$ cat config.mk
export PLATFORM = asap7
export DESIGN_NAME = ins_issue_read_flat
export DESIGN_NICKNAME = d
export VERILOG_FILES = /design/src/rtl/ins_issue_read_if.sv /design/src/rtl/ins_issue_read.sv /design/src/flat_wrapper.sv
export SDC_FILE = /design/constraint.sdc
export NUM_CORES = 1
export LEC_CHECK = 0
export ABC_AREA = 0
export BUFFER_PORTS_ARGS = -buffer_cell BUFx4_ASAP7_75t_R
export CORE_ASPECT_RATIO = 0.8
export CORE_MARGIN = 1
export CORE_UTILIZATION = 40
export CORNER = TC
export DETAILED_ROUTE_END_ITERATION = 7
export PLACE_DENSITY_LB_ADDON = 0.1
export SETUP_SLACK_MARGIN = 2.0
export SYNTH_ARGS = -nofsm -noshare
export SYNTH_HDL_FRONTEND = slang
export SYNTH_SLANG_ARGS = --single-unit
$ cat constraint.sdc
# times in ps, capacitances in fF
create_clock -name clk -period 406 [get_ports clk]
set_input_delay 60.9 -clock clk [delete_from_list [all_inputs] [get_ports clk]]
set_output_delay 60.9 -clock clk [all_outputs]
set_load 0.5 [all_outputs]
$ cat src/rtl/ins_issue_read_if.sv
// ---------------------------------------------------------------------------
// ins_issue_read_if
//   Bundles the handshake and status signals of the instruction-queue
//   read/retire block. clk and rst_n stay plain ports on the module.
//
//   Producer -> queue : flush, alloc_1_vld, alloc_2_vld, entry_ready[15:0],
//                       issue_ready
//   Queue -> consumer : issue_1_vld/issue_1_addr, issue_2_vld/issue_2_addr,
//                       head_ptr, tail_ptr, count[4:0], full, empty, overflow
//
//   modport slave  : the queue block itself
//   modport master : whatever drives allocations / accepts issues
// ---------------------------------------------------------------------------
`timescale 1ns/1ps
interface ins_issue_read_if;
  logic        flush;
  logic        alloc_1_vld;
  logic        alloc_2_vld;
  logic [15:0] entry_ready;
  logic        issue_ready;

  logic        issue_1_vld;
  logic [3:0]  issue_1_addr;
  logic        issue_2_vld;
  logic [3:0]  issue_2_addr;
  logic [3:0]  head_ptr;
  logic [3:0]  tail_ptr;
  logic [4:0]  count;
  logic        full;
  logic        empty;
  logic        overflow;

  modport master (
    output flush, alloc_1_vld, alloc_2_vld, entry_ready, issue_ready,
    input  issue_1_vld, issue_1_addr, issue_2_vld, issue_2_addr,
    input  head_ptr, tail_ptr, count, full, empty, overflow
  );

  modport slave (
    input  flush, alloc_1_vld, alloc_2_vld, entry_ready, issue_ready,
    output issue_1_vld, issue_1_addr, issue_2_vld, issue_2_addr,
    output head_ptr, tail_ptr, count, full, empty, overflow
  );
endinterface

$ cat src/rtl/ins_issue_read.sv
// ---------------------------------------------------------------------------
// ins_issue_read
//   Read/retire end of a 16-entry circular instruction queue. Tracks the
//   head (oldest occupied), tail (next free) and occupancy, and presents up
//   to two of the oldest ready entries per cycle, strictly in age order.
//
// Ports
//   clk    : single clock, all state on the rising edge
//   rst_n  : asynchronous active-low reset
//   bus    : ins_issue_read_if.slave
//     flush            synchronous clear of pointers, count and issue slots
//     alloc_1_vld      one entry written at tail this cycle
//     alloc_2_vld      second entry at tail+1 (ignored without alloc_1_vld)
//     entry_ready      per-address ready-to-issue bits
//     issue_ready      consumer takes both output slots this cycle
//     issue_N_vld/addr output slots (addr is 15 when the slot is invalid)
//     head_ptr/tail_ptr, count (0..16), full, empty
//     overflow         sticky: an allocation was dropped for lack of space
//
// Behaviour notes
//   - Entries sitting in the output slots remain counted until they retire;
//     a retire removes every held entry at once (both slots go together).
//   - The allocation space check uses the count from before this cycle, so
//     a retire in the same cycle does not make room for a new allocation.
//   - Slots reload whenever they are empty or being retired. The first
//     candidate is the first entry not already held; only entries counted
//     before this cycle are candidates, so fresh allocations wait a cycle.
// ---------------------------------------------------------------------------
`timescale 1ns/1ps
module ins_issue_read (
  input  logic            clk,
  input  logic            rst_n,
  ins_issue_read_if.slave bus
);

  localparam logic [3:0] ADDR_NONE = 4'd15;
  localparam logic [5:0] DEPTH     = 6'd16;

  // ---------------------------------------------------------------- state
  logic [3:0] head_reg,       head_next;
  logic [3:0] tail_reg,       tail_next;
  logic [4:0] count_reg,      count_next;
  logic       slot1_vld_reg,  slot1_vld_next;
  logic [3:0] slot1_addr_reg, slot1_addr_next;
  logic       slot2_vld_reg,  slot2_vld_next;
  logic [3:0] slot2_addr_reg, slot2_addr_next;
  logic       overflow_reg,   overflow_next;

  // --------------------------------------------------------- datapath nets
  logic [1:0] n_alloc;
  logic [5:0] alloc_total;
  logic       alloc_ok;
  logic [4:0] alloc_inc;
  logic [1:0] held;
  logic       retire;
  logic [1:0] n_retire;
  logic       load;
  logic [3:0] base;
  logic [4:0] avail;
  logic [3:0] cand_addr  [2];
  logic [1:0] cand_ready;
  logic       slot1_load;
  logic       slot2_load;

  // alloc_2_vld on its own carries no entry.
  assign n_alloc = bus.alloc_1_vld ? (bus.alloc_2_vld ? 2'd2 : 2'd1) : 2'd0;

  // Space check against the pre-cycle count; a zero-size request always fits.
  assign alloc_total = {1'b0, count_reg} + {4'b0000, n_alloc};
  assign alloc_ok    = (alloc_total <= DEPTH);
  assign alloc_inc   = alloc_ok ? {3'b000, n_alloc} : 5'd0;

  assign held     = {1'b0, slot1_vld_reg} + {1'b0, slot2_vld_reg};
  assign retire   = slot1_vld_reg & bus.issue_ready;
  assign n_retire = retire ? held : 2'd0;
  assign load     = (held == 2'd0) | retire;

  // First entry not currently held. After a retire the new head equals this
  // same address, so one expression covers both the idle and retire cases.
  assign base  = head_reg + {2'b00, held};
  assign avail = count_reg - {3'b000, held};

  // Two consecutive candidate addresses starting at base, wrapping mod 16.
  for (genvar gi = 0; gi < 2; gi++) begin : g_cand
    assign cand_addr[gi]  = base + 4'(gi);
    assign cand_ready[gi] = bus.entry_ready[cand_addr[gi]];
  end

  // In-order selection: slot 2 only ever follows a valid slot 1.
  assign slot1_load = (avail >= 5'd1) & cand_ready[0];
  assign slot2_load = slot1_load & (avail >= 5'd2) & cand_ready[1];

  // ------------------------------------------------------ next-state logic
  always_comb begin
    head_next       = head_reg;
    tail_next       = tail_reg;
    count_next      = count_reg;
    slot1_vld_next  = slot1_vld_reg;
    slot1_addr_next = slot1_addr_reg;
    slot2_vld_next  = slot2_vld_reg;
    slot2_addr_next = slot2_addr_reg;
    overflow_next   = overflow_reg;

    if (bus.flush) begin
      // Flush wins over allocation and retirement; overflow is left alone.
      head_next       = 4'd0;
      tail_next       = 4'd0;
      count_next      = 5'd0;
      slot1_vld_next  = 1'b0;
      slot1_addr_next = ADDR_NONE;
      slot2_vld_next  = 1'b0;
      slot2_addr_next = ADDR_NONE;
    end else begin
      head_next = head_reg + {2'b00, n_retire};

      if (alloc_ok) begin
        tail_next = tail_reg + {2'b00, n_alloc};
      end else begin
        // Whole request dropped; remember it until reset.
        overflow_next = 1'b1;
      end

      count_next = count_reg + alloc_inc - {3'b000, n_retire};

      if (load) begin
        slot1_vld_next  = slot1_load;
        slot1_addr_next = slot1_load ? cand_addr[0] : ADDR_NONE;
        slot2_vld_next  = slot2_load;
        slot2_addr_next = slot2_load ? cand_addr[1] : ADDR_NONE;
      end
    end
  end

  // ------------------------------------------------------- state register
  always_ff @(posedge clk or negedge rst_n) begin
    if (!rst_n) begin
      head_reg       <= 4'd0;
      tail_reg       <= 4'd0;
      count_reg      <= 5'd0;
      slot1_vld_reg  <= 1'b0;
      slot1_addr_reg <= ADDR_NONE;
      slot2_vld_reg  <= 1'b0;
      slot2_addr_reg <= ADDR_NONE;
      overflow_reg   <= 1'b0;
    end else begin
      head_reg       <= head_next;
      tail_reg       <= tail_next;
      count_reg      <= count_next;
      slot1_vld_reg  <= slot1_vld_next;
      slot1_addr_reg <= slot1_addr_next;
      slot2_vld_reg  <= slot2_vld_next;
      slot2_addr_reg <= slot2_addr_next;
      overflow_reg   <= overflow_next;
    end
  end

  // --------------------------------------------------------------- outputs
  assign bus.issue_1_vld  = slot1_vld_reg;
  assign bus.issue_1_addr = slot1_addr_reg;
  assign bus.issue_2_vld  = slot2_vld_reg;
  assign bus.issue_2_addr = slot2_addr_reg;
  assign bus.head_ptr     = head_reg;
  assign bus.tail_ptr     = tail_reg;
  assign bus.count        = count_reg;
  assign bus.full         = (count_reg == 5'd16);
  assign bus.empty        = (count_reg == 5'd0);
  assign bus.overflow     = overflow_reg;

endmodule

$ cat src/flat_wrapper.sv
// flat-port wrapper written by rule: the top's interface ports become plain ports
module ins_issue_read_flat 
  (clk, rst_n, bus_flush, bus_alloc_1_vld, bus_alloc_2_vld, bus_entry_ready, bus_issue_ready, bus_issue_1_vld, bus_issue_1_addr, bus_issue_2_vld, bus_issue_2_addr, bus_head_ptr, bus_tail_ptr, bus_count, bus_full, bus_empty, bus_overflow);
  ins_issue_read_if bus_i ();
  input  logic clk;
  input  logic rst_n;
  input wire logic [$bits(bus_i.flush)-1:0] bus_flush;
  input wire logic [$bits(bus_i.alloc_1_vld)-1:0] bus_alloc_1_vld;
  input wire logic [$bits(bus_i.alloc_2_vld)-1:0] bus_alloc_2_vld;
  input wire logic [$bits(bus_i.entry_ready)-1:0] bus_entry_ready;
  input wire logic [$bits(bus_i.issue_ready)-1:0] bus_issue_ready;
  output wire logic [$bits(bus_i.issue_1_vld)-1:0] bus_issue_1_vld;
  output wire logic [$bits(bus_i.issue_1_addr)-1:0] bus_issue_1_addr;
  output wire logic [$bits(bus_i.issue_2_vld)-1:0] bus_issue_2_vld;
  output wire logic [$bits(bus_i.issue_2_addr)-1:0] bus_issue_2_addr;
  output wire logic [$bits(bus_i.head_ptr)-1:0] bus_head_ptr;
  output wire logic [$bits(bus_i.tail_ptr)-1:0] bus_tail_ptr;
  output wire logic [$bits(bus_i.count)-1:0] bus_count;
  output wire logic [$bits(bus_i.full)-1:0] bus_full;
  output wire logic [$bits(bus_i.empty)-1:0] bus_empty;
  output wire logic [$bits(bus_i.overflow)-1:0] bus_overflow;
  assign bus_i.flush = bus_flush;
  assign bus_i.alloc_1_vld = bus_alloc_1_vld;
  assign bus_i.alloc_2_vld = bus_alloc_2_vld;
  assign bus_i.entry_ready = bus_entry_ready;
  assign bus_i.issue_ready = bus_issue_ready;
  assign bus_issue_1_vld = bus_i.issue_1_vld;
  assign bus_issue_1_addr = bus_i.issue_1_addr;
  assign bus_issue_2_vld = bus_i.issue_2_vld;
  assign bus_issue_2_addr = bus_i.issue_2_addr;
  assign bus_head_ptr = bus_i.head_ptr;
  assign bus_tail_ptr = bus_i.tail_ptr;
  assign bus_count = bus_i.count;
  assign bus_full = bus_i.full;
  assign bus_empty = bus_i.empty;
  assign bus_overflow = bus_i.overflow;
  ins_issue_read u_core (.clk(clk), .rst_n(rst_n), .bus(bus_i));
endmodule
$ cat asap7_excerpts/config.mk
# Some lines of asap7/config.mk
# A value set with ?= is a default, which the design's own settings replace.
export DONT_USE_CELLS          = *x1p*_ASAP7* *xp*_ASAP7*
export DONT_USE_CELLS          += SDF* ICG*
export PLACE_DENSITY ?= 0.60
export MIN_ROUTING_LAYER       ?= M2
export MIN_CLK_ROUTING_LAYER   ?= M4
export MAX_ROUTING_LAYER       ?= M7
$ cat asap7_excerpts/tech.lef
# Some lines of asap7/lef/asap7_tech_1x_201209.lef
LAYER M2
  TYPE ROUTING ;
  DIRECTION HORIZONTAL ;
  WIDTH 0.018 ;
  PITCH 0.045 0.036 ;
END M2
LAYER M3
  TYPE ROUTING ;
  DIRECTION VERTICAL ;
  PITCH 0.036 ;
  WIDTH 0.018 ;
END M3
LAYER M4
  TYPE ROUTING ;
  DIRECTION HORIZONTAL ;
  PITCH 0.048 ;
  WIDTH 0.024 ;
END M4
LAYER M5
  TYPE ROUTING ;
  DIRECTION VERTICAL ;
  PITCH 0.048 ;
  WIDTH 0.024 ;
END M5
LAYER M6
  TYPE ROUTING ;
  DIRECTION HORIZONTAL ;
  PITCH 0.064 ;
  WIDTH 0.032 ;
END M6
LAYER M7
  TYPE ROUTING ;
  DIRECTION VERTICAL ;
  PITCH 0.064 ;
  WIDTH 0.032 ;
  TYPE ROUTING ;
  DIRECTION VERTICAL ;
END M7
# Some lines of asap7/lef/asap7sc7p5t_28_R_1x_220121a.lef
SITE asap7sc7p5t
  CLASS CORE ;
  SIZE 0.054 BY 0.270 ;
END asap7sc7p5t
$ cat asap7_excerpts/setRC.tcl
# Some lines of asap7/setRC.tcl
# kohm/um and fF/um, for estimates until the routed wires are extracted.
set_layer_rc -layer M2 -resistance 4.62311E-02 -capacitance 1.84542E-01
set_layer_rc -layer M3 -resistance 3.63251E-02 -capacitance 1.53955E-01
set_layer_rc -layer M4 -resistance 2.03083E-02 -capacitance 1.89434E-01
set_layer_rc -layer M5 -resistance 1.93005E-02 -capacitance 1.71593E-01
set_layer_rc -layer M6 -resistance 1.18619E-02 -capacitance 1.76146E-01
set_layer_rc -layer M7 -resistance 1.25311E-02 -capacitance 1.47030E-01
set_wire_rc -signal -resistance 3.23151E-02 -capacitance 1.73323E-01
set_wire_rc -clock -resistance 5.13971E-02 -capacitance 1.44549E-01
$ cat asap7_excerpts/cells.lib
/* Parts of the Liberty data used for synthesis and timing (excerpt, values as in the source).
   Cells: for some kinds of gate, the type with the most instances after synthesis (run 1). Some
   cells of the worst setup path after synthesis (run 1) are included. Some of that path's arcs have
   their delay table, in full. Where several tables fit an arc's edges, the slowest sets its delay;
   tables that set no delay on this path are left out. Further tables are examples, with their first
   few index points only. All files have the units and conditions of the first. Everything else is
   left out. */
/* asap7/lib/NLDM/asap7sc7p5t_AO_RVT_TT_nldm_211120.lib.gz */
library (asap7sc7p5t_AO_RVT_TT_nldm_211120) {
  delay_model : table_lookup;
  capacitive_load_unit (1,ff);
  leakage_power_unit : "1pW";
  time_unit : "1ps";
  voltage_unit : "1V";
  input_threshold_pct_fall : 50;
  input_threshold_pct_rise : 50;
  nom_temperature : 25;
  nom_voltage : 0.7;
  output_threshold_pct_fall : 50;
  output_threshold_pct_rise : 50;
  slew_lower_threshold_pct_fall : 10;
  slew_lower_threshold_pct_rise : 10;
  slew_upper_threshold_pct_fall : 90;
  slew_upper_threshold_pct_rise : 90;
  operating_conditions (PVT_0P7V_25C) {
    process : 1;
    temperature : 25;
    voltage : 0.7;
  }
  lu_table_template (delay_template_7x7_x1) {
    variable_1 : input_net_transition;
    variable_2 : total_output_net_capacitance;
  }
  cell (AO21x2_ASAP7_75t_R) {
    area : 0.10206;
    pin (Y) {
      direction : output;
      function : "(A1 * A2) + (B)";
      max_capacitance : 92.16;
      timing () {
        related_pin : "B";
        timing_sense : positive_unate;
        timing_type : combinational;
        when : "(!A1 * A2)";
        cell_rise (delay_template_7x7_x1) {
          index_1 ("5, 10, 20, 40, 80, 160, 320");
          index_2 ("1.44, 2.88, 5.76, 11.52, 23.04, 46.08, 92.16");
          values ( \
            "15.6328, 18.9114, 24.8906, 36.4369, 59.3044, 104.916, 196.065", \
            "17.4474, 20.7418, 26.7015, 38.2107, 61.1493, 106.752, 197.889", \
            "20.6927, 23.9607, 29.9539, 41.5236, 64.4069, 110.035, 201.192", \
            "25.7721, 29.0122, 35.1681, 46.7278, 69.6303, 115.288, 206.426", \
            "32.6044, 36.0854, 42.1554, 53.7693, 76.815, 122.396, 213.526", \
            "41.605, 45.3627, 51.5856, 63.1861, 86.0922, 131.777, 223.035", \
            "52.6921, 56.9721, 63.6187, 75.3216, 98.082, 143.785, 235.046" \
          );
        }
      }
    }
    pin (A1) {
      direction : input;
      capacitance : 0.556339;
      rise_capacitance : 0.556339;
      fall_capacitance : 0.548766;
    }
    pin (A2) {
      direction : input;
      capacitance : 0.5718;
      rise_capacitance : 0.5718;
      fall_capacitance : 0.571398;
    }
    pin (B) {
      direction : input;
      capacitance : 0.572446;
      rise_capacitance : 0.565206;
      fall_capacitance : 0.572446;
    }
  }
}
/* asap7/lib/NLDM/asap7sc7p5t_INVBUF_RVT_TT_nldm_220122.lib.gz */
library (asap7sc7p5t_INVBUF_RVT_TT_nldm_211120) {
  lu_table_template (delay_template_7x7_x1) {
    variable_1 : input_net_transition;
    variable_2 : total_output_net_capacitance;
  }
  cell (BUFx3_ASAP7_75t_R) {
    area : 0.08748;
    pin (Y) {
      direction : output;
      function : "A";
      max_capacitance : 92.16;
      timing () {
        related_pin : "A";
        timing_sense : positive_unate;
        timing_type : combinational;
        cell_fall (delay_template_7x7_x1) {
          index_1 ("5, 10, 20, 40, 80, 160, 320");
          index_2 ("1.44, 2.88, 5.76, 11.52, 23.04, 46.08, 92.16");
          values ( \
            "16.6395, 18.8667, 22.6254, 29.2754, 41.9648, 67.0208, 116.975", \
            "18.3329, 20.5664, 24.3236, 30.9962, 43.6936, 68.7655, 118.733", \
            "22.0225, 24.2364, 27.9728, 34.4761, 47.1618, 72.2073, 122.171", \
            "28.2286, 30.5576, 34.4179, 41.1153, 53.6814, 78.6843, 128.637", \
            "36.802, 39.3076, 43.3931, 50.3196, 63.009, 88.0221, 137.98", \
            "48.5232, 51.374, 55.7983, 62.9923, 75.8811, 100.929, 150.946", \
            "64.3952, 67.6884, 72.6856, 80.5673, 93.6845, 118.575, 168.232" \
          );
        }
      }
    }
    pin (A) {
      direction : input;
      capacitance : 0.62959;
      rise_capacitance : 0.62959;
      fall_capacitance : 0.629566;
    }
  }
  cell (INVx1_ASAP7_75t_R) {
    area : 0.04374;
    leakage_power () {
      value : 51.1588;
    }
    pin (Y) {
      direction : output;
      function : "!A";
      max_capacitance : 46.08;
    }
    pin (A) {
      direction : input;
      capacitance : 0.619928;
      rise_capacitance : 0.619928;
      fall_capacitance : 0.619647;
    }
  }
}
/* asap7/lib/NLDM/asap7sc7p5t_SEQ_RVT_TT_nldm_220123.lib */
library (asap7sc7p5t_SEQ_RVT_TT_nldm_220123) {
  power_lut_template (passive_power_template_7x1) {
    variable_1 : input_transition_time;
  }
  cell (DFFASRHQNx1_ASAP7_75t_R) {
    area : 0.37908;
    leakage_power () {
      value : 288.555;
    }
    pin (QN) {
      direction : output;
      function : "IQN";
      max_capacitance : 46.08;
    }
    pin (CLK) {
      direction : input;
      capacitance : 0.462899;
      rise_capacitance : 0.462899;
      fall_capacitance : 0.461096;
      internal_power () {
        when : "(!D * !RESETN * !SETN * !QN)";
        rise_power (passive_power_template_7x1) {
          index_1 ("5, 10");
          values ( \
            "0.267014, 0.264108" \
          );
        }
      }
    }
    pin (D) {
      direction : input;
      capacitance : 0.561679;
      rise_capacitance : 0.561679;
      fall_capacitance : 0.558755;
    }
    pin (RESETN) {
      direction : input;
      capacitance : 0.73979;
      rise_capacitance : 0.73979;
      fall_capacitance : 0.737324;
    }
    pin (SETN) {
      direction : input;
      capacitance : 1.07945;
      rise_capacitance : 1.07724;
      fall_capacitance : 1.07945;
    }
    ff (IQN,IQNN) {
      clear : "!SETN";
      clocked_on : "CLK";
      next_state : "!D";
      preset : "!RESETN";
    }
  }
}
/* asap7/lib/NLDM/asap7sc7p5t_SIMPLE_RVT_TT_nldm_211120.lib.gz */
library (asap7sc7p5t_SIMPLE_RVT_TT_nldm_211120) {
  lu_table_template (delay_template_7x7_x1) {
    variable_1 : input_net_transition;
    variable_2 : total_output_net_capacitance;
  }
  cell (AND2x2_ASAP7_75t_R) {
    area : 0.08748;
    leakage_power () {
      value : 149.786;
    }
    pin (Y) {
      direction : output;
      function : "(A * B)";
      max_capacitance : 92.16;
    }
    pin (A) {
      direction : input;
      capacitance : 0.483326;
      rise_capacitance : 0.483326;
      fall_capacitance : 0.470103;
    }
    pin (B) {
      direction : input;
      capacitance : 0.526322;
      rise_capacitance : 0.526025;
      fall_capacitance : 0.526322;
    }
  }
  cell (FAx1_ASAP7_75t_R) {
    area : 0.20412;
    pin (CON) {
      direction : output;
      function : "(!A * !B) + (!A * !CI) + (!B * !CI)";
      max_capacitance : 46.08;
      timing () {
        related_pin : "B";
        timing_sense : negative_unate;
        timing_type : combinational;
        when : "(!A * CI)";
        cell_rise (delay_template_7x7_x1) {
          index_1 ("5, 10, 20, 40, 80, 160, 320");
          index_2 ("0.72, 1.44, 2.88, 5.76, 11.52, 23.04, 46.08");
          values ( \
            "20.7294, 26.5292, 37.8687, 60.2859, 104.902, 193.974, 371.953", \
            "22.0323, 27.8644, 39.2851, 61.7625, 106.419, 195.523, 373.518", \
            "25.1712, 31.0582, 42.4856, 65.0766, 109.92, 198.8, 376.758", \
            "31.3969, 37.3889, 48.8179, 71.462, 115.987, 204.983, 383.017", \
            "40.8673, 48.7859, 62.1696, 84.9943, 129.449, 218.753, 396.811", \
            "53.9354, 64.2032, 82.0379, 110.416, 156.685, 245.6, 424.186", \
            "71.8345, 85.1595, 108.977, 146.849, 206.758, 299.772, 477.498" \
          );
        }
      }
    }
    pin (SN) {
      direction : output;
      function : "(A * B * !CI) + (A * !B * CI) + (!A * B * CI) + (!A * !B * !CI)";
      max_capacitance : 46.08;
    }
    pin (A) {
      direction : input;
      capacitance : 1.82696;
      rise_capacitance : 1.82329;
      fall_capacitance : 1.82696;
    }
    pin (B) {
      direction : input;
      capacitance : 1.99671;
      rise_capacitance : 1.99586;
      fall_capacitance : 1.99671;
    }
    pin (CI) {
      direction : input;
      capacitance : 1.49446;
      rise_capacitance : 1.4923;
      fall_capacitance : 1.49446;
    }
  }
  cell (NAND2x1_ASAP7_75t_R) {
    area : 0.08748;
    leakage_power () {
      value : 91.2355;
    }
    pin (Y) {
      direction : output;
      function : "(!A) + (!B)";
      max_capacitance : 46.08;
    }
    pin (A) {
      direction : input;
      capacitance : 0.990183;
      rise_capacitance : 0.990183;
      fall_capacitance : 0.953971;
    }
    pin (B) {
      direction : input;
      capacitance : 0.990331;
      rise_capacitance : 0.988843;
      fall_capacitance : 0.990331;
    }
  }
  cell (XNOR2x2_ASAP7_75t_R) {
    area : 0.16038;
    leakage_power () {
      value : 236.537;
    }
    pin (Y) {
      direction : output;
      function : "(A * B) + (!A * !B)";
      max_capacitance : 92.16;
    }
    pin (A) {
      direction : input;
      capacitance : 0.972655;
      rise_capacitance : 0.968393;
      fall_capacitance : 0.972655;
    }
    pin (B) {
      direction : input;
      capacitance : 0.940348;
      rise_capacitance : 0.940348;
      fall_capacitance : 0.83577;
    }
  }
}
# Cells and area after synthesis (run 1), for the excerpt's cell types
[synth_cells_by_type] cell_type="INVx1" count=38 area_um2=1.662
[synth_cells_by_type] cell_type="DFFASRHQNx1" count=24 area_um2=9.098
[synth_cells_by_type] cell_type="AND2x2" count=19 area_um2=1.662
[synth_cells_by_type] cell_type="NAND2x1" count=18 area_um2=1.575
[synth_cells_by_type] cell_type="XNOR2x2" count=11 area_um2=1.764
[synth_cells_by_type] cell_type="FAx1" count=5 area_um2=1.021
[synth_cells_by_type] cell_type="AO21x2" count=2 area_um2=0.204
[synth_cells_by_type] cell_type="BUFx3" count=2 area_um2=0.175
[synth_cells_by_type] cell_type="types not in the excerpt (29)" count=99 area_um2=10.906
[synth_cells_by_type] cell_type="total" count=218 area_um2=28.066

# Worst setup path after synthesis (run 1), arc by arc
# OpenSTA, ideal clock, no wires.
[synth_launch] path_type="reg-to-reg" launch_clk_at_ps=0.0
[synth_arcs] cell_type="DFFASRHQNx1" arc="CLK->QN" edge_in_out="rise->fall" input_transition_ps=0.0 output_load_fF=6.18 arc_delay_ps=80.5
[synth_arcs] cell_type="FAx1" arc="B->CON" edge_in_out="fall->rise" input_transition_ps=59.0 output_load_fF=4.65 arc_delay_ps=69.1
[synth_arcs] cell_type="FAx1" arc="CON->SN" edge_in_out="rise->fall" input_transition_ps=102.8 output_load_fF=3.33 arc_delay_ps=47.8
[synth_arcs] cell_type="BUFx3" arc="A->Y" edge_in_out="fall->fall" input_transition_ps=74.6 output_load_fF=6.78 arc_delay_ps=43.4
[synth_arcs] cell_type="BUFx2" arc="A->Y" edge_in_out="fall->fall" input_transition_ps=21.8 output_load_fF=6.37 arc_delay_ps=33.7
[synth_arcs] cell_type="OA211x2" arc="A1->Y" edge_in_out="fall->fall" input_transition_ps=25.8 output_load_fF=1.01 arc_delay_ps=35.5
[synth_arcs] cell_type="NOR2x1" arc="B->Y" edge_in_out="fall->rise" input_transition_ps=14.1 output_load_fF=0.83 arc_delay_ps=11.3
[synth_arcs] cell_type="AOI221x1" arc="A2->Y" edge_in_out="rise->fall" input_transition_ps=13.6 output_load_fF=0.86 arc_delay_ps=18.3
[synth_arcs] cell_type="AO211x2" arc="C->Y" edge_in_out="fall->fall" input_transition_ps=27.5 output_load_fF=2.65 arc_delay_ps=31.7
[synth_arcs] cell_type="AOI211x1" arc="C->Y" edge_in_out="fall->rise" input_transition_ps=15.0 output_load_fF=3.63 arc_delay_ps=32.0
[synth_arcs] cell_type="AO21x2" arc="B->Y" edge_in_out="rise->rise" input_transition_ps=55.2 output_load_fF=0.56 arc_delay_ps=26.3
[synth_path_end] arrival_ps=429.6 t_required_ps=387.2 path_slack_ps=-42.4

==> flow_metrics.tcl, run 1 <==
set metrics [dict create \
    cts_buffers 3 \
    die_h_um 9.492 \
    overflow 0 \
    internal_power_mw 0.3056 \
    power.share.clock_pct 5.6 \
    synth_seq_cells 24 \
    async_reset_ff_share_pct 100.0 \
    r2r-start "u_core.bus.count[3]" \
    period_share_pct 103.5 \
    core_um2 67.71 \
    clockRootBuffer "BUFx2" \
    p_leak_nw 34.27 \
    synth_most_common_cell "INVx1" \
    die_area_um2 107.9 \
    placement.cell_area_um2 36.79 \
    setup-violations-final 3 \
    drive_gt1_share_pct 46.03 \
    wl_m3_um 258 \
    crit_path_end_kind "register" \
    routed_wl_um 582 \
    relSlewSlack_pct 69.54 \
    seq_area_frac_synth_pct 32.42 \
    post_synth_num_cell_types 37 \
    r2r_setup_slack_ps -14 \
    max_freq_ghz 2.380 \
    grt_start_max_net_pins 25 \
    syn_to_final_growth_pct 36.83 \
    crit_type "reg -> reg" \
    vias 2246 \
    htree_levels 1 \
    synth-compound-area-share_pct 20.62 \
    cts.clk_slew.worst_paths_ps 40 \
    power_density_mw_per_mm2 13000 \
    violations "setup timing" \
    cts_max_path_buffers 2 \
    wl_m2_um 245 \
    dpl.cell_count 355 \
    synth_top_area_share_pct 32.42 \
    ios 48 \
    synth_commonest_cells "INVx1 (38), DFFASRHQNx1 (24), AND2x2 (19), NAND2x1 (18), AND3x1 (15)" \
    finalNonFillerCells 369 \
    cts_sinks 24 \
    max-vdd-ir-drop_v 0.003193 \
    critPathSlowestCell "DFFASRHQNx1" \
    rows 27 \
    syn-mean-instance-area_um2 0.1287 \
    cap_violations 0 \
    run_status "complete, but fails checks" \
    combPwrFrac_pct 74.7 \
    die_w_um 11.37 \
    final_area_um2 38.40 \
    worstMarginPinSlew_ps 97.46 \
    synthFlopType "DFFASRHQNx1" \
    cp_cell_sequence "AND3x1 > OR2x2 > AO32x1 > AND2x4 > NAND2x2 > FAx1 > INVx1 > FAx1 > INVx1 > AND4x1 > BUFx3 > OAI21x1 > AOI21x1" \
    worst_slack_ps -14.12 \
    fin_setup_tns_ps -37.78 \
    crit_arrival_ps 455 \
    p_seq_share_pct 19.7 \
    cp_data_required_time_ps 441 \
    skew_ps 4.714 \
    drc_errors 0 \
    track_usage_pct 6.724 \
    syn_inst 218 \
    cp-start-kind "register" \
    cp_max_fo 3 \
    wire_per_inst_um 1.577 \
    yosysWarnings 1 \
    synth_top_cell_by_area "DFFASRHQNx1" \
    hpwl_um 465.5 \
    num_antenna_cells 0 \
    grt_pass1_wl_um 941 \
    vias_per_cell 6.087 \
    initial_core_util_pct 41.45 \
    largest_reg_flops 5 \
    switchingPower_mw 0.1934 \
    reg2reg_depth 13 \
    grt_pass1_vias 2108 \
    cts_hold_buf 0 \
    dr_wl_m4_um 53 \
    critPathMaxStageDelay_ps 75 \
    firstDrtPassIters 3 \
    drtIter0Drc 53 \
    io_buffers 47 \
    min_path_type "in -> async" \
    synthAdderAreaFrac_pct 4.104 \
    synth_xor_xnor_area_share_pct 9.870 \
    critPathLaunch "u_core.bus.count[3]" \
    p_total_mw 0.4991 \
    hold_viol 0 \
    final_nets 344 \
    synthSimpleGateAreaFrac_pct 23.95 \
    fin_crit_ps 420.1 \
    yosys-top-cells-area "DFFASRHQNx1 (32%), XNOR2x2 (6.3%), AND2x2 (5.9%)" \
    synth_comb_area_leader "simple AND/OR/NAND/NOR gates" \
    syn-cell-area_um2 28.07 \
    rsz0062_at_grt "true" \
    gp_congestion 0.5436 \
    final_core_util_pct 56.72 \
    clk_latency_ps 49 \
    swShare_pct 38.75 \
    final_max_slew_viol_count 0 \
    r2r_end "u_core.bus.count[4]" \
    cts_tree "built" \
    antenna_left 0 \
]
power by group through the flow:
| stage | combinational, mW | sequential (mW) | clock [mW] |
|---|---|---|---|
| after floorplan | 0.239 | 0.104 | 0 |
| after global placement | 0.327 | 0.101 | 0 |
| after detailed placement | 0.328 | 0.101 | 0 |
| after CTS | 0.332 | 0.0986 | 0.0288 |
| after global routing | 0.389 | 0.0999 | 0.0301 |
| final | 0.373 | 0.0985 | 0.0280 |
cells by family (layout without fill, tap and decap cells):
group	after synthesis	in the layout
other	1	24
buffers and inverters	48	122
AO/OA/AOI/OAI	48	48
AND/OR/NAND/NOR	74	74
XOR/XNOR	17	17
adder cells (fa/ha/maj)	6	6
flip-flops	24	24
worst max-delay path, delay by kind of cell (launching register included):
family | cells | cell delay (ps)
and+or+nand+nor | 5 | 120
buffers and inverters | 3 | 56
AOI/OAI and AO/OA | 3 | 51
adders and majority gates | 2 | 102
DFF | 1 | 75
through the flow:
stage                     setup slack (ps)  hold slack [ps]
after detailed placement            -30.30            55.89
after floorplan                     -25.93            34.23
after CTS                           -11.85            12.84
after global placement              -21.88            55.24
after global routing                -31.15            10.62
final                               -14.12            10.85
worst max-delay path by stage:
| stage | slack, ps | endpoint | depth (start not counted) |
|---|---|---|---|
| finish | -14 | u_core.bus.count[4] | 13 |
| global route | -31 | u_core.bus.count[4] | 13 |
| CTS | -12 | u_core.bus.count[3] | 10 |
| detailed placement | -30 | u_core.bus.count[4] | 13 |
| global placement | -22 | u_core.bus.count[4] | 13 |
| floorplan | -26 | u_core.bus.issue_2_addr[0] | 9 |
area by class of cell:
type / instances / area [um2]
Tap cell: 54 / 1.575
Multi-Input combinational cell: 145 / 16.66
Fill cell: 386 / 29.31
Tie cell: 24 / 1.050
Inverter: 39 / 1.735
Timing Repair Buffer: 80 / 8.063
Clock buffer: 3 / 0.2187
Sequential cell: 24 / 9.098
routing by layer:
metal	track usage [%]	share of wire, %
M7	0	0
M6	0	0
M5	1.628	4.1
M4	2.404	9.1
M3	11.60	44
M2	17.35	42
repair_timing:
item	CTS	global route
gates resized for setup	0	9
pin swaps	3	12
setup endpoints to repair	3	12
setup buffers	2	9
placed cells by master (no fill, tap or decap), types with 2 or more instances in the layout:
cell | synthesis | routed
AND2x2 | 19 | 17
AND2x4 | 0 | 2
AND3x1 | 15 | 15
AND4x1 | 3 | 3
AO21x1 | 11 | 11
AO21x2 | 2 | 2
AOI211x1 | 2 | 2
AOI21x1 | 3 | 3
AOI22x1 | 8 | 8
BUFx2 | 6 | 3
BUFx3 | 2 | 28
BUFx4 | 0 | 47
BUFx6f | 1 | 3
DFFASRHQNx1 | 24 | 24
FAx1 | 5 | 5
INVx1 | 38 | 38
NAND2x1 | 18 | 16
NAND2x2 | 0 | 2
NOR2x1 | 3 | 3
OA211x2 | 8 | 8
OA21x2 | 7 | 7
OAI21x1 | 2 | 2
OR2x2 | 5 | 5
OR3x1 | 6 | 6
TIEHIx1 | 1 | 24
XNOR2x1 | 3 | 3
XNOR2x2 | 11 | 11
XOR2x2 | 3 | 3
No activity file was read; power rests on OpenSTA's default activity.
==> run 2, diff against run 1 <==
Settings changed: CORE_ASPECT_RATIO 0.8 to unset.
==> run 2 against run 1 <==
The run still ends with setup timing unresolved. Count of clock-buffer cells in the layout unchanged. Register-to-register slack better by 2 ps. Wire length down 1.2%. Clock power up 8.6%. Combinational power down 3%. Final cell count up 2.4%. Highest routed layer unchanged.
==> flow_metrics.tcl, run 2 (same netlist as run 1, synthesis figures left out) <==
set metrics [dict create \
    run_status "complete, but fails checks" \
    violations "setup timing" \
    die_h_um 10.38 \
    cap_violations 0 \
    critPathMaxStageDelay_ps 76 \
    io_buffers 47 \
    firstDrtPassIters 2 \
    fin_setup_tns_ps -31.56 \
    cp_cell_sequence "OR5x1 > AO32x1 > AND2x4 > NAND2x2 > FAx1 > INVx1 > FAx1 > FAx1 > XNOR2x2 > AND2x2" \
    setup-violations-final 3 \
    vias_per_cell 6.026 \
    period_share_pct 102.9 \
    wire_per_inst_um 1.521 \
    internal_power_mw 0.2997 \
    gp_congestion 0.5662 \
    crit_arrival_ps 458 \
    grt_pass1_vias 2107 \
    cp_top_family "adder cells" \
    cts_sinks 24 \
    syn_to_final_growth_pct 37.30 \
    die_w_um 10.38 \
    p_leak_nw 34.13 \
    ios 48 \
    cts_tree "built" \
    initial_core_util_pct 41.67 \
    routed_wl_um 575 \
    cts_max_path_buffers 2 \
    track_usage_pct 6.720 \
    finalNonFillerCells 378 \
    critPathSlowestCell "DFFASRHQNx1" \
    cp_max_fo 3 \
    final_nets 346 \
    max_freq_ghz 2.394 \
    cts_hold_buf 0 \
    hold_ws_ps 10.56 \
    dpl.cell_count 364 \
    core_um2 67.36 \
    rsz0062_at_grt "true" \
    crit_path_end_kind "register" \
    final_common_cell "BUFx4" \
    clk_latency_ps 51 \
    hold_viol 0 \
    worstMarginPinSlew_ps 95.53 \
    min_path_type "in -> async" \
    combPwrFrac_pct 73.8 \
    largest_reg_flops 5 \
    max-vdd-ir-drop_v 0.003312 \
    cp-start-kind "register" \
    switchingPower_mw 0.1906 \
    overflow 0 \
    worst_slack_ps -11.75 \
    worst-path-buf-inv 1 \
    p_total_mw 0.4903 \
    drtIter0Drc 59 \
    num_antenna_cells 0 \
    vias 2278 \
    hpwl_um 463.3 \
    final_cell_mix "BUFx4 (47), INVx1 (38), BUFx3 (31)" \
    power.share.clock_pct 6.2 \
    drc_errors 0 \
    clockRootBuffer "BUFx2" \
    critPathMostFrequentCell "FAx1" \
    fin_crit_ps 417.7 \
    p_seq_share_pct 20.0 \
    swShare_pct 38.88 \
    die_area_um2 107.7 \
    skew_ps 6.074 \
    crit_type "reg -> reg" \
    power_density_mw_per_mm2 12720 \
    grt_pass1_wl_um 955 \
    relSlewSlack_pct 70.15 \
    grt_start_max_net_pins 25 \
    rows 30 \
    cp_data_required_time_ps 446 \
    cts_buffers 3 \
    htree_levels 1 \
    cts.clk_slew.worst_paths_ps 43 \
    final_max_slew_viol_count 0 \
    antenna_left 0 \
    drive_gt1_share_pct 46.23 \
]
==> run 2: changes by cell type in the layout (fill, tap and decap cells not counted), sizes merged <==
cell / change
INV: +1
BUF: +2
==> run 2: routing by layer <==
layer	track usage [%]	vias to the layer above	share of wire [%]	routed length, um
M7	0	-	0	0
M6	0	0	0	0
M5	2.398	0	4.0	23
M4	1.711	30	6.6	38
M3	12.65	107	47	269
M2	16.11	1262	42	242
M1	-	879	-	-
==> run 2: layout make-up <==
cell class                      instances  area [um2]
Inverter                               39       1.735
Clock buffer                            3      0.2187
Fill cell                             408       28.82
Multi-Input combinational cell        145       16.55
Tap cell                               60       1.750
Timing Repair Buffer                   82       8.063
Clock inverter                          1     0.07290
Sequential cell                        24       9.098
Tie cell                               24       1.050
==> run 2: worst register-to-register path, stage delays in order, from the launching register on <==
cell,delay (ps)
DFFASRHQNx1,76
OR5x1,51
AO32x1,37
AND2x4,25
NAND2x2,13
FAx1,59
INVx1,19
FAx1,43
FAx1,32
XNOR2x2,35
AND2x2,19
==> run 2: path summary, 6_finish.rpt <==
check                                    start                         end  slack, ps  depth (start not counted)
setup / recovery           u_core.bus.count[3]         u_core.bus.count[3]        -12                         10
hold reg to reg            u_core.bus.overflow         u_core.bus.overflow         54                          1
setup reg to reg           u_core.bus.count[3]         u_core.bus.count[3]        -12                         10
min in group clk                     bus_flush         u_core.bus.overflow         25                          2
hold / removal                           rst_n         u_core.bus.overflow         11                          1
max in group asynchronous                rst_n  u_core.bus.issue_2_addr[0]        347                          1
==> run 2: power groups by stage <==
stage	Combinational (mW)	Sequential, mW	Clock, mW
floorplan	0.239	0.104	0
global placement	0.333	0.100	0
detailed placement	0.334	0.100	0
CTS	0.337	0.0980	0.0313
global route	0.379	0.0994	0.0336
finish	0.362	0.0980	0.0304
==> run 2: what timing repair did <==
item | in CTS | in global routing
resized for setup | 0 | 1
hold endpoints to repair | 0 | 0
endpoints found under the setup margin | 13 | 9
setup buffers | 3 | 7
pin swaps | 4 | 2
==> run 2: stage by stage <==
stage / setup WS, ps / instance area, um2 / util [%]
global route: -25.92 / 38.53 / 57.21
floorplan: -25.93 / 29.26 / -
global placement: -18.70 / 37.22 / 55.26
detailed placement: -29.34 / 37.22 / 55.26
CTS: -8.579 / 37.78 / 56.08
finish: -11.75 / 38.53 / 57.21
==> run 3, diff against run 2 <==
Clock period 406 ps to 500 ps, I/O delays scaled along.
==> run 3 against run 2 <==
The flow now finishes without violations. Power fell by 28%. Critical endpoint is now u_core.bus.issue_2_addr[0]. Largest cell class unchanged. Fmax shrank 13%. Flip-flop and latch count is the same. Sequential power shrank 12%.
==> flow_metrics.tcl, run 3 (same netlist as run 1, synthesis figures left out) <==
set metrics [dict create \
    htree_levels 1 \
    rows 30 \
    initial_core_util_pct 41.67 \
    gp_congestion 0.5357 \
    internal_power_mw 0.2093 \
    drc_errors 0 \
    vias 2083 \
    p_total_mw 0.3528 \
    core_um2 67.36 \
    drive_gt1_share_pct 40.07 \
    cts_max_path_buffers 2 \
    combPwrFrac_pct 67.0 \
    num_antenna_cells 0 \
    grt_start_max_net_pins 25 \
    syn_to_final_growth_pct 26.86 \
    clockRootBuffer "BUFx2" \
    fin_crit_ps 477.8 \
    routed_wl_um 546 \
    fin_setup_tns_ps 0 \
    cts_setup_buffers 0 \
    swShare_pct 40.65 \
    wl_m2_um 234 \
    relSlewSlack_pct 59.01 \
    final_max_slew_viol_count 0 \
    switchingPower_mw 0.1434 \
    grt_pass1_wl_um 905 \
    largest_reg_flops 5 \
    max_freq_ghz 2.093 \
    cts_hold_buf 0 \
    final_common_cell "BUFx4" \
    final_nets 315 \
    period_share_pct 95.57 \
    min_path_type "in -> async" \
    clk_latency_ps 50 \
    cts_repair_resize_count 0 \
    crit_arrival_ps 508 \
    worst-path-buf-inv 1 \
    final_cell_mix "BUFx4 (47), INVx1 (38), DFFASRHQNx1 (24), TIEHIx1 (24), AND2x2 (19)" \
    worstMarginPinSlew_ps 131.2 \
    setup-violations-final 0 \
    cts.clk_slew.worst_paths_ps 42 \
    ios 48 \
    p_seq_share_pct 24.4 \
    die_w_um 10.38 \
    dr_wl_m4_um 34 \
    hold_viol 0 \
    rsz0062_at_grt "false" \
    cp_max_fo 19 \
    critPathSlowestCell "FAx1" \
    firstDrtPassIters 3 \
    cts_sinks 24 \
    cts_tree "built" \
    cp_top_family "compound AO/OA/AOI/OAI gates" \
    p_leak_nw 29.34 \
    die_h_um 10.38 \
    cp_cell_sequence "FAx1 > BUFx3 > AND2x2 > AO21x1 > OA211x2 > AOI221x1 > AO211x2 > AOI211x1 > AOI22x1" \
    max-vdd-ir-drop_v 0.002130 \
    crit_type "reg -> reg" \
    cp_data_required_time_ps 530 \
    run_status "finished clean" \
    antenna_left 0 \
    drtIter0Drc 48 \
    power.share.clock_pct 8.6 \
    cap_violations 0 \
    cp-start-kind "register" \
    hpwl_um 447.6 \
    wl_m3_um 245 \
    skew_ps 4.620 \
    cts_buffers 3 \
    wire_per_inst_um 1.573 \
    die_area_um2 107.7 \
    io_buffers 47 \
    crit_path_end_kind "register" \
    power_density_mw_per_mm2 9908 \
    overflow 0 \
    critPathMaxStageDelay_ps 125 \
    track_usage_pct 6.405 \
    num-fill-cells 379 \
    vias_per_cell 6.003 \
    grt_pass1_vias 2017 \
]
run 3: cell count changes in the layout (fill, tap and decap cells not counted), sizes merged:
cell	change
INV	-1
BUF	-30
run 3: power groups by stage:
stage	registers (mW)	clock network, mW	logic, mW
after global routing	0.0879	0.0322	0.249
final	0.0861	0.0304	0.236
after CTS	0.0863	0.0305	0.238
after global placement	0.0884	0	0.237
after detailed placement	0.0882	0	0.237
after floorplan	0.0845	0	0.190
run 3: path summary, 6_finish.rpt:
kind,startpoint,endpoint,slack (ps),depth (start not counted)
worst max-delay path,u_core.bus.issue_1_vld,u_core.bus.issue_2_addr[0],22,9
worst min-delay path,rst_n,u_core.bus.tail_ptr[2],25,1
worst max register to register,u_core.bus.issue_1_vld,u_core.bus.issue_2_addr[0],22,9
worst min register to register,u_core.bus.overflow,u_core.bus.overflow,53,1
max in group asynchronous,rst_n,u_core.bus.issue_2_addr[0],427,1
min in group clk,bus_flush,u_core.bus.count[4],41,2
run 3: per-layer routing:
metal  vias up  GRT usage, %  part of all wire (%)
M3         101         11.36                    45
M6           0             0                     0
M7           -             0                     0
M5           0         2.785                   5.7
M2        1130         15.60                    43
M1         817             -                     -
M4          35         1.785                   6.2
run 3: stage by stage:
stage | cells | setup slack (ps) | hold WS (ps) | cell area (um2) | util, %
floorplan | 241 | 51.62 | 48.33 | 29.07 | -
global route | 347 | 3.829 | 23.16 | 35.60 | 52.86
detailed placement | 343 | 25.92 | 55.92 | 35.21 | 52.27
global placement | 343 | 25.22 | 56.97 | 35.21 | 52.27
CTS | 347 | 18.46 | 26.31 | 35.60 | 52.86
finish | 347 | 22.17 | 24.78 | 35.60 | 52.86
run 3: worst register-to-register path, stage by stage, from the launching register on:
cell and delay, ps:
DFFASRHQNx1 88, FAx1 125, BUFx3 60, AND2x2 34
AO21x1 21, OA211x2 31, AOI221x1 16, AO211x2 32
AOI211x1 26, AOI22x1 25
run 3: cell type report:
type	instances	area, um2	area share (%)
multi-input cells	145	16.43	46.15
flip-flops and latches	24	9.098	25.55
repair buffers	51	5.147	14.46
well taps	60	1.750	4.914
inverters	39	1.735	4.873
tie cells	24	1.050	2.948
clock buffers	4	0.3937	1.106
